## config.mk

```make
export PLATFORM = ihp-sg13g2
export DESIGN_NAME = sar_sequencer
export DESIGN_NICKNAME = d
export VERILOG_FILES = /design/src/rtl/sar_sequencer.sv
export SDC_FILE = /design/constraint.sdc
export NUM_CORES = 1
export LEC_CHECK = 0
export BUFFER_PORTS_ARGS = -buffer_cell sg13g2_buf_2
export CAP_MARGIN = 20
export CORE_MARGIN = 35
export CORE_UTILIZATION = 44
export DETAILED_ROUTE_END_ITERATION = 6
export SYNTH_ARGS = -nofsm -noshare
export SYNTH_HDL_FRONTEND = slang
export SYNTH_SLANG_ARGS = --single-unit
```

## constraint.sdc

```tcl
create_clock -name clk_i -period 1.4 [get_ports clk_i]
set_input_delay 0.07 -clock clk_i [delete_from_list [all_inputs] [get_ports clk_i]]
set_output_delay 0.07 -clock clk_i [all_outputs]
set_load 0.005 [all_outputs]
```

## src/rtl/sar_sequencer.sv

```systemverilog
`default_nettype none
// +-----------------------------------------------------------------------+
// | sar_sequencer: periodic SAR start/ready host, averaging, output FIFO  |
// | Rev 1.0                                                               |
// +-----------------------------------------------------------------------+
module sar_sequencer #(
    parameter int RESOLUTION = 12,
    parameter int OS_LOG2    = 2,
    parameter int PERIOD     = 32,
    parameter int FIFO_DEPTH = 4
) (
    input  logic                  clk_i,
    input  logic                  rst_ni,
    input  logic                  en_i,
    input  logic                  clear_i,
    output logic                  sar_start_o,
    input  logic                  sar_rdy_i,
    input  logic [RESOLUTION-1:0] sar_code_i,
    output logic [RESOLUTION-1:0] data_o,
    output logic                  valid_o,
    input  logic                  ready_i,
    output logic                  overrun_o,
    output logic                  timeout_o
);

    localparam int ACC_W  = RESOLUTION + OS_LOG2;
    localparam int CNT_W  = OS_LOG2 + 1;
    localparam int PTR_W  = $clog2(FIFO_DEPTH);
    localparam int FILL_W = PTR_W + 1;
    localparam int TMR_W  = $clog2(PERIOD);
    localparam int WAIT_W = $clog2(RESOLUTION + 3);

    localparam logic [TMR_W-1:0]  TMR_LOAD  = TMR_W'(PERIOD - 1);
    localparam logic [WAIT_W-1:0] WAIT_LOAD = WAIT_W'(RESOLUTION + 2);
    localparam logic [CNT_W-1:0]  AVG_N     = CNT_W'(2 ** OS_LOG2);
    localparam logic [FILL_W-1:0] FILL_FULL = FILL_W'(FIFO_DEPTH);

    typedef enum logic [1:0] {S_IDLE, S_START, S_WAIT, S_PUSH} state_t;

    state_t                  state, state_nxt;
    logic [TMR_W-1:0]        timer;
    logic [WAIT_W-1:0]       wait_cnt;
    logic [ACC_W-1:0]        acc;
    logic [CNT_W-1:0]        cnt;
    logic [CNT_W-1:0]        cnt_inc;
    logic                    rdy_hit;
    logic                    timeout_ev;
    logic                    push_req;
    logic [RESOLUTION-1:0]   push_word;
    logic [RESOLUTION-1:0]   mem [FIFO_DEPTH];
    logic [PTR_W-1:0]        wr_ptr, rd_ptr;
    logic [FILL_W-1:0]       fill;
    logic                    pop, wr_en, overrun_ev;

    assign cnt_inc = cnt + CNT_W'(1);

    always_comb begin
        state_nxt   = state;
        sar_start_o = 1'b0;
        rdy_hit     = 1'b0;
        timeout_ev  = 1'b0;
        case (state)
            S_IDLE:  if (en_i && timer == '0) state_nxt = S_START;
            S_START: begin
                sar_start_o = 1'b1;
                state_nxt   = S_WAIT;
            end
            S_WAIT: begin
                if (sar_rdy_i) begin
                    rdy_hit   = 1'b1;
                    state_nxt = (cnt_inc == AVG_N) ? S_PUSH : S_IDLE;
                end else if (wait_cnt == '0) begin
                    timeout_ev = 1'b1;
                    state_nxt  = S_IDLE;
                end
            end
            S_PUSH:  state_nxt = S_IDLE;
            default: state_nxt = S_IDLE;
        endcase
    end

    // Timer is loaded on entry to START so that start pulses land exactly PERIOD apart.
    always_ff @(posedge clk_i) begin
        if (!rst_ni) begin
            state    <= S_IDLE;
            timer    <= '0;
            wait_cnt <= '0;
        end else begin
            state <= state_nxt;
            if (state_nxt == S_START)
                timer <= TMR_LOAD;
            else if (timer != '0)
                timer <= timer - TMR_W'(1);
            if (state == S_START)
                wait_cnt <= WAIT_LOAD;
            else if (state == S_WAIT && wait_cnt != '0)
                wait_cnt <= wait_cnt - WAIT_W'(1);
        end
    end

    always_ff @(posedge clk_i) begin
        if (!rst_ni) begin
            acc       <= '0;
            cnt       <= '0;
            push_req  <= 1'b0;
            push_word <= '0;
        end else begin
            push_req <= (state == S_PUSH);
            if (state == S_PUSH)
                push_word <= acc[ACC_W-1:OS_LOG2];
            if (state == S_PUSH || (state == S_IDLE && !en_i)) begin
                acc <= '0;
                cnt <= '0;
            end else if (rdy_hit) begin
                acc <= acc + ACC_W'(sar_code_i);
                cnt <= cnt_inc;
            end
        end
    end

    assign valid_o    = (fill != '0);
    assign pop        = valid_o && ready_i;
    assign wr_en      = push_req && (fill != FILL_FULL || pop);
    assign overrun_ev = push_req && !wr_en;
    assign data_o     = mem[rd_ptr];

    always_ff @(posedge clk_i) begin
        if (!rst_ni) begin
            for (int i = 0; i < FIFO_DEPTH; i++) mem[i] <= '0;
            wr_ptr <= '0;
            rd_ptr <= '0;
            fill   <= '0;
        end else begin
            if (wr_en) begin
                mem[wr_ptr] <= push_word;
                wr_ptr      <= wr_ptr + PTR_W'(1);
            end
            if (pop)
                rd_ptr <= rd_ptr + PTR_W'(1);
            case ({wr_en, pop})
                2'b10:   fill <= fill + FILL_W'(1);
                2'b01:   fill <= fill - FILL_W'(1);
                default: fill <= fill;
            endcase
        end
    end

    // A fresh event in the same cycle as clear_i keeps the flag set.
    always_ff @(posedge clk_i) begin
        if (!rst_ni) begin
            overrun_o <= 1'b0;
            timeout_o <= 1'b0;
        end else begin
            overrun_o <= overrun_ev || (overrun_o && !clear_i);
            timeout_o <= timeout_ev || (timeout_o && !clear_i);
        end
    end

endmodule
`default_nettype wire

```

==> results of run 1 <==
==> power by group through the flow <==
stage / sequential (mW) / clock, mW / combinational, mW
final: 4.05 / 2.60 / 0.407
after global routing: 4.06 / 2.77 / 0.464
after CTS: 4.05 / 2.66 / 0.401
after detailed placement: 4.09 / 0 / 0.394
after global placement: 4.08 / 0 / 0.387
after floorplan: 4.07 / 0 / 0.314
==> synthesized netlist by cell type (all sizes together) (2+ instances only) <==
cell    instances
nor2           91
nor2b           6
nand3          30
nor4            2
buf            39
o21ai          67
nand2          59
inv            26
or2             4
nand2b          6
and2            9
xnor2          15
or3             7
a22oi           8
xor2           11
dfrbpq        100
nor3           14
mux4           12
a21oi          37
and3            2
a221oi          6
==> layout make-up <==
cell class	instances	area share
clock buffers	17	0.0664
clock inverters	12	0.00579
inverters	26	0.0125
multi-input cells	389	0.347
flip-flops and latches	100	0.435
tie cells	100	0.0643
repair buffers	88	0.0691
==> cell families after synthesis <==
logic type / count (synthesis)
muxes: 12
buffers and inverters: 65
other: 1
AOI/OAI and AO/OA: 119
DFF: 100
xor gates and xnor gates: 26
and+or+nand+nor: 232
==> per-layer routing <==
layer | share of wire | up-vias | GRT usage
Metal3 | 0.45 | 47 | 0.0781
Metal5 | 0 | - | 0
Metal2 | 0.54 | 1750 | 0.112
Metal1 | - | 2209 | -
Metal4 | 0.012 | 0 | 0
==> registers in the layout, summed over array words and instances (netlist names), named ones only <==
signal     cells
mem           48
acc           14
push_word     12
timer          5
wait_cnt       4
cnt            3
fill           3
rd_ptr         2
state          2
wr_ptr         2
overrun_o      1
push_req       1
timeout_o      1
==> final timing paths <==
path	from	to	slack (ns)	depth (start not counted)
worst max-delay path	acc[4]	acc[11]	0.03	8
worst min-delay path	sar_rdy_i	timeout_o	0.02	4
worst max register to register	acc[4]	acc[11]	0.03	8
worst min register to register	timer[0]	timer[0]	0.26	1
==> critical path, cell delays in order (launching register included) <==
cell	delay, ns
dfrbpq_2	0.20
nand2_2	0.08
a221oi_1	0.16
a221oi_1	0.13
or2_1	0.14
o21ai_1	0.17
xnor2_1	0.14
or3_1	0.16
a21oi_2	0.07
==> what timing repair did <==
| action | 4_1_cts | 5_1_grt |
|---|---|---|
| pin swaps | 1 | 15 |
| gates resized for setup | 0 | 16 |
| setup buffers | 1 | 7 |
| hold buffers | 1 | 0 |
| setup endpoints to repair | 1 | 15 |
| hold endpoints to repair | 1 | 0 |
==> flow_summary.yaml, run 1 <==
status:
  status: "finished with violations"
  failed_checks: "fanout limit"
power:
  switching_power_mw: 1.15
  total_power_mw: 7.06
  power_frac_clock: 0.368
  seqPwrFrac: 0.574
  p_per_area_nw_per_um2: 625
  swShare: 0.163
  p_leak_nw: 612
  combPwrFrac: 0.058
  p_int_mw: 5.90
  ir_worst_vdd_uv: 15800
routing:
  drc: 0
  drt_first_pass_iters: 4
  drtIter0Drc: 217
  avgRoutedWirePerCell_um: 21.6
  wl_metal4_um: 187
  routed_wl_mm: 15.8
  wl_metal2_mm: 8.57
  num_vias: 4006
  metal3_length_mm: 7.05
  avgViaCountPerCell: 5.47
  ant_nets: 0
worst_setup_path:
  cp.arrival_ns: 1.54
  crit_required_ns: 1.57
  crit_fanout: 4
  worstSetupStartpointType: "register"
  crit_type: "reg -> reg"
  worstSetupEndpointType: "register"
grt:
  antenna_found_initial: 0
  grt_overflow_total: 0
  grt_usage: 0.0467
  first_global_vias: 4109
  grt_max_degree: 17
  grt_pass1_wl_mm: 25.2
timing:
  rsz0062_at_grt: "yes"
  slew_viol_final: 0
  relSlewSlack: 0.880
  tightest_slew_ns: 0.302
  finalSetupViolCount: 0
  skew_ns: 0.00480
  fmax_mhz: 730
  tns_ns: 0
  hold_slack_ns: 0.0226
  drv_fanout: 1
  period_share: 0.979
  finalHoldViolCount: 0
  min_period_ns: 1.37
  finalWorstSetupSlack_ns: 0.0293
synthesis:
  ys_top_cells_by_area: "dfrbpq_1 (53%), nor2_1 (7.1%), o21ai_1 (6.6%)"
  post-synth-top-area-cell: "dfrbpq_1"
  syn_area_per_cell_um2: 16.6
  synth_compound_area_frac: 0.123
  ys_seq_area_frac: 0.531
  synth-simple-area-share: 0.206
  synth_comb_area_leader: "simple AND/OR/NAND/NOR gates"
  synthMuxAreaShare: 0.0496
  synthDominantCellAreaShare: 0.531
  synth-seq-cells: 100
  synth_xor_area_frac: 0.0409
  syn-cell-area_um2: 9220
  syn_inst: 555
  synth_cell_type_count: 32
  synth-main-ff-cell: "dfrbpq_1"
  yosysWarnings: 1
finish:
  fillers: 1122
  layout_commonest_cell: "tiehi"
  areaGrowthSynthToFinish_pct: 22.3
  antenna_cells: 0
  regArea_um2: 4910
  instances_no_fill: 732
  multi_input_area_um2: 3910
  utilization: 0.558
  drive_above_1_share: 0.112
  stdcell_area_um2: 11300
  final_cell_mix: "tiehi (100), dfrbpq_1 (94), nor2_1 (88)"
  nets: 740
job:
  cap_violations: 0
floorplan:
  die_area_um2: 46100
  die_h_um: 215
  ioPinCount: 34
  start_util: 0.456
  rows: 37
  die_x_um: 215
  core-area_um2: 20200
  tap_cells: 0
placed_design:
  dpl_cell_area_um2: 10300
  place_inst: 694
  gp_congestion: 0.489
  port_buffers: 33
  dpl.hpwl_mm: 12.1
  dp_slack_ns: -0.0105
clock_tree:
  tritoncts: "built"
  cts_buffers: 17
  htree_levels: 4
  root_buffer: "buf_8"
  worstSkewPairLatency_ns: 0.29
  clkTransAtPathRegs_ns: 0.03
  clk_path_buf_depth: 2
  clock_sinks: 100
worst_hold_path:
  min_path_type: "in -> reg"
(Power assumes the default switching activity.)
==> run 2, diff against run 1 <==
- PLACE_DENSITY: default -> 0.7
==> run 2 against run 1 <==
Effect of this change:
- the run ends with fanout limit, setup timing unresolved
- register-to-register slack worse by 0.03 ns
- sequential share of layout area is 0.15 points higher
- setup slack worse by 0.034 ns
- hold slack better by 0.0092 ns
- global-route usage is 0.093 points higher
- largest power group unchanged
- critical path type unchanged
- sequential cell count stayed put
- power hardly changed
- design area is 0.42% lower
- first-iteration DRC count is 13% lower
- utilization is 0.23 points lower
- combinational power hardly changed
- via count is 0.67% higher
==> flow_summary.yaml, run 2 (synthesized netlist as in run 1, its figures left out) <==
routing:
  drtIter0Drc: 189
  num_vias: 4033
  avgRoutedWirePerCell_um: 22.3
  dr.max_layer_used: "Metal4"
  routed_wl_mm: 16.4
  drc: 0
  ant_nets: 0
  metal3_length_mm: 7.14
  wl_metal4_um: 210
  wl_metal2_mm: 9.01
  avgViaCountPerCell: 5.51
  drt_first_pass_iters: 4
timing:
  relSlewSlack: 0.897
  tns_ns: -0.00608
  finalWorstSetupSlack_ns: -0.00473
  period_share: 1.00
  min_period_ns: 1.40
  drv_fanout: 1
  skew_ns: 0.00569
  finalHoldViolCount: 0
  rsz0062_at_grt: "yes"
  finalSetupViolCount: 2
  fmax_mhz: 712
  slew_viol_final: 0
  tightest_slew_ns: 0.257
clock_tree:
  clk_path_buf_depth: 2
  tritoncts: "built"
  htree_levels: 4
  worstSkewPairLatency_ns: 0.29
  cts_buffers: 17
  clkTransAtPathRegs_ns: 0.03
  clock_sinks: 100
  root_buffer: "buf_8"
worst_setup_path:
  cpPeakStageDelay_ns: 0.21
  worstPathCellList: "inv_1 > a221oi_1 > a221oi_1 > buf_1 > or2_1 > o21ai_1 > xnor2_1 > or3_1 > a21oi_2"
  cp.arrival_ns: 1.57
  worstSetupStartpointType: "register"
  worstSetupEndpointType: "register"
  crit_required_ns: 1.56
  crit_fanout: 5
  slowest_stage: "dfrbpq_2"
  crit_type: "reg -> reg"
  cp_common_cell: "a221oi_1"
  rrSetupSlack_ns: -0.005
finish:
  layout_commonest_cell: "tiehi"
  areaGrowthSynthToFinish_pct: 21.8
  nets: 740
  largest_register_ffs: 48
  final_cell_mix: "tiehi (100), dfrbpq_1 (96), nor2_1 (88)"
  drive_above_1_share: 0.108
  reg_top3: "mem (48), acc (14), push_word (12)"
  stdcell_area_um2: 11200
  largest-register: "mem"
  utilization: 0.556
  antenna_cells: 0
floorplan:
  die_h_um: 215
  rows: 37
  tap_cells: 0
  die_x_um: 215
  die_area_um2: 46100
  start_util: 0.456
  core-area_um2: 20200
  ioPinCount: 34
placed_design:
  dpl_cell_area_um2: 10300
  gp_congestion: 0.490
  port_buffers: 33
  dpl.hpwl_mm: 12.7
grt:
  grt_usage: 0.0476
  first_global_vias: 4098
  grt_overflow_total: 0
  grt_max_degree: 17
  antenna_found_initial: 0
  grt_pass1_wl_mm: 25.7
power:
  combPwrFrac: 0.058
  p_leak_nw: 615
  switching_power_mw: 1.16
  p_per_area_nw_per_um2: 628
  p_int_mw: 5.90
  swShare: 0.164
  power_frac_clock: 0.368
  seqPwrFrac: 0.574
  ir_worst_vdd_uv: 15700
worst_hold_path:
  min_path_type: "in -> reg"
status:
  status: "finished with violations"
  failed_checks: "fanout limit, setup timing"
job:
  cap_violations: 0
run 2: layout make-up:
| cell class | count | area, um2 |
|---|---|---|
| fillers | 1117 | 8970 |
| flip-flops and latches | 100 | 4910 |
| multi-input cells | 389 | 3900 |
| clock buffers | 17 | 749 |
| repair buffers | 88 | 744 |
| tie cells | 100 | 726 |
| inverters | 26 | 142 |
| clock inverters | 12 | 65.3 |
run 2: critical path: cells and delay by family (launching register included):
| kind | cells | cell delay (ns) |
|---|---|---|
| xor gates and xnor gates | 1 | 0.12 |
| DFF | 1 | 0.21 |
| buffers and inverters | 2 | 0.15 |
| AOI/OAI and AO/OA | 4 | 0.51 |
| and+or+nand+nor | 2 | 0.27 |
run 2: power groups by stage:
stage / registers, mW / logic [mW] / clock network (mW)
2_1_floorplan: 4.07 / 0.314 / 0
3_3_place_gp: 4.08 / 0.384 / 0
3_5_place_dp: 4.09 / 0.397 / 0
4_1_cts: 4.05 / 0.402 / 2.65
5_1_grt: 4.06 / 0.461 / 2.74
6_report: 4.05 / 0.409 / 2.60
run 2: metrics by stage:
stage / hold WS (ns) / total power [mW] / std cells / worst slack, ns
finish: 0.0318 / 7.06 / 732 / -0.00473
global route: 0.0241 / 7.26 / 732 / -0.103
CTS: 0.00646 / 7.10 / 726 / 0.00344
detailed placement: 0.268 / 4.48 / 693 / -0.0259
global placement: 0.255 / 4.47 / 693 / 0.0468
floorplan: 0.210 / 4.38 / 654 / 0.114
run 2: per-layer routing:
metal	vias up	GRT usage
Metal2	1781	0.117
Metal3	47	0.0779
Metal4	0	0
Metal1	2205	-
Metal5	-	0
run 2: repair_timing:
| action | 4_1_cts | 5_1_grt |
|---|---|---|
| pin swaps | 3 | 10 |
| endpoints found under the setup margin | 2 | 33 |
| endpoints found under the hold margin | 1 | 0 |
| resized for setup | 0 | 16 |
| setup buffers | 3 | 6 |
| hold buffers | 1 | 0 |
run 2: path summary, 6_finish.rpt:
kind | start | endpoint | cells past startpoint
worst min register to register | timer[0] | timer[0] | 1
worst max register to register | acc[2] | acc[11] | 9
worst min-delay path | sar_code_i[0] | acc[0] | 4
worst max-delay path | acc[2] | acc[11] | 9
==> run 3, diff against run 2 <==
- ABC_AREA: default -> 1
- SETUP_SLACK_MARGIN: default -> 0.1
==> run 3 against run 2 <==
Effect of this change:
- the run still ends with fanout limit, setup timing unresolved
- sequential power grew 3%
- die area fell by 3.9%
- final cell count increased by 3.0%
- critical endpoint is now acc[13]
- largest cell class unchanged
- largest power group unchanged
- highest routed layer unchanged
==> flow_summary.yaml, run 3 <==
power:
  seqPwrFrac: 0.554
  power_frac_clock: 0.342
  p_int_mw: 6.15
  switching_power_mw: 1.42
  ir_worst_vdd_uv: 7920
  total_power_mw: 7.57
  p_per_area_nw_per_um2: 689
  combPwrFrac: 0.104
  swShare: 0.188
  p_leak_nw: 570
floorplan:
  die_h_um: 211
  start_util: 0.456
  die_x_um: 211
  ioPinCount: 34
  rows: 36
  tap_cells: 0
  core-area_um2: 19100
  die_area_um2: 44300
timing:
  finalWorstSetupSlack_ns: -0.122
  rsz0062_at_grt: "yes"
  finalSetupViolCount: 5
  drv_fanout: 1
  fmax_mhz: 657
  finalHoldViolCount: 0
  slew_viol_final: 0
  tightest_slew_ns: 0.238
  skew_ns: 0.0188
  period_share: 1.09
  hold_slack_ns: 0.0373
  relSlewSlack: 0.905
  min_period_ns: 1.52
synthesis:
  synth_cell_type_count: 26
  yosys-top-cells-count: "nand2_1 (115), dfrbpq_1 (100), o21ai_1 (84)"
  syn-cell-area_um2: 8690
  synth-main-ff-cell: "dfrbpq_1"
  synth-seq-cells: 100
  yosysWarnings: 1
  post-synth-top-area-cell: "dfrbpq_1"
  syn_inst: 552
  ys_top_cells_by_area: "dfrbpq_1 (56%), nand2_1 (9.6%), o21ai_1 (8.8%)"
  synthDominantCellAreaShare: 0.564
  syn_area_per_cell_um2: 15.7
  post-synth-top-count-cell: "nand2_1"
  ys_seq_area_frac: 0.564
routing:
  avgViaCountPerCell: 5.22
  drc: 0
  avgRoutedWirePerCell_um: 20.1
  num_vias: 3939
  routed_wl_mm: 15.1
  drt_first_pass_iters: 4
  ant_nets: 0
  drtIter0Drc: 237
status:
  status: "finished with violations"
  failed_checks: "fanout limit, setup timing"
placed_design:
  dpl.hpwl_mm: 11.7
  place_inst: 714
  gp_congestion: 0.496
  port_buffers: 33
  dpl_cell_area_um2: 9960
worst_hold_path:
  holdPathEnd: "timeout_o"
  hold_depth: 4
  min_path_type: "in -> reg"
  min_from: "sar_rdy_i"
worst_setup_path:
  rrSetupSlack_ns: -0.12
  rr_startpoint: "acc[0]"
  crit_required_ns: 1.59
  crit_fanout: 3
  ff2ff_path_depth: 21
  worstSetupStartpointType: "register"
  path_buf_inv: 0
  critical-path-top-delay-family: "simple AND/OR/NAND/NOR gates"
  worstPathCellList: "nand2_2 > o21ai_1 > nand2_2 > nand2_2 > nand2_2 > nand2_2 > nand2_2 > nand2_2 > nand2_2 > nand2_2 > nand2_2 > nand2_2 > nand3_1 > nand2_2 > nand2_2 > nand2_2 > nand2_2 > nand2_2 > nand3_1 > nand2b_2 > nor2b_2"
  cp_common_cell: "nand2_2"
  crit_type: "reg -> reg"
  slowest_stage: "dfrbpq_2"
  worst_r2r_endpoint: "acc[13]"
  cp.arrival_ns: 1.71
  cpPeakStageDelay_ns: 0.19
  worstSetupEndpointType: "register"
clock_tree:
  clock_sinks: 100
  root_buffer: "buf_8"
  clkTransAtPathRegs_ns: 0.03
  clk_path_buf_depth: 2
  worstSkewPairLatency_ns: 0.30
  tritoncts: "built"
  htree_levels: 4
  cts_buffers: 17
finish:
  areaGrowthSynthToFinish_pct: 26.4
  reg_top3: "mem (48), acc (14), push_word (12)"
  final_cell_mix: "nand2_1 (114), tiehi (100), dfrbpq_1 (95)"
  drive_above_1_share: 0.139
  nets: 762
  instances_no_fill: 754
  largest-register: "mem"
  layout_commonest_cell: "nand2_1"
  utilization: 0.576
  largest_register_ffs: 48
  fillers: 1015
  stdcell_area_um2: 11000
  antenna_cells: 0
grt:
  grt_max_degree: 17
  grt_pass1_wl_mm: 24.4
  grt_usage: 0.0467
  antenna_found_initial: 0
  first_global_vias: 3944
  grt_overflow_total: 0
job:
  cap_violations: 0
[run 3: area by class of cell]
class                           count  area [um2]  area share
Clock buffer                       17         749      0.0682
Clock inverter                     12        65.3     0.00595
Inverter                           58         328      0.0299
Multi-Input combinational cell    370        3330       0.304
Sequential cell                   100        4910       0.447
Tie cell                          100         726      0.0661
Timing Repair Buffer               97         875      0.0796
[run 3: cell families after synthesis]
group                  Yosys count  synth area share
flip-flops                     100             0.564
AO/OA/AOI/OAI                  153             0.163
XOR/XNOR                        21            0.0351
buffers and inverters           81            0.0562
other                            1          0.000835
AND/OR/NAND/NOR                196             0.181
[run 3: timing repair]
action                                  in CTS  in global routing
hold endpoints to repair                     5                  0
pin swaps                                    2                  3
hold buffers                                 2                  0
cloned                                       0                  0
setup buffers                                6                  3
endpoints found under the setup margin      16                 60
gates resized for setup                      5                 29
[run 3: worst max path at each step]
stage / start / cells past startpoint / end / slack [ns]
floorplan: acc[0] / 21 / acc[13] / -0.07
global placement: acc[1] / 21 / acc[13] / -0.08
detailed placement: acc[1] / 21 / acc[13] / -0.17
CTS: acc[0] / 21 / acc[13] / -0.14
global route: acc[0] / 21 / acc[13] / -0.27
finish: acc[0] / 21 / acc[13] / -0.12
[run 3: power groups by stage]
stage	combinational [mW]	sequential [mW]	clock, mW
global route	0.892	4.21	2.75
finish	0.788	4.19	2.58
CTS	0.777	4.19	2.64
floorplan	0.535	4.19	0
global placement	0.741	4.21	0
detailed placement	0.763	4.22	0
[run 3: per-stage QoR]
step,worst slack [ns],TNS (ns)
after floorplan,-0.0724,-0.118
after global placement,-0.0846,-0.139
after detailed placement,-0.168,-0.429
after CTS,-0.142,-0.318
after global routing,-0.270,-0.972
final,-0.122,-0.311
[run 3: routing by layer]
| layer | wire [um] | GRT usage | up-vias |
|---|---|---|---|
| Metal5 | 0 | 0 | - |
| Metal4 | 419 | 0 | 0 |
| Metal3 | 6690 | 0.0748 | 88 |
| Metal2 | 8010 | 0.116 | 1678 |
| Metal1 | - | - | 2173 |
[run 3: worst reg2reg max path, delay by kind of cell (launching register included)]
kind	cells	stage delay [ns]
compound gates	1	0.13
simple gates	20	1.10
flops	1	0.19
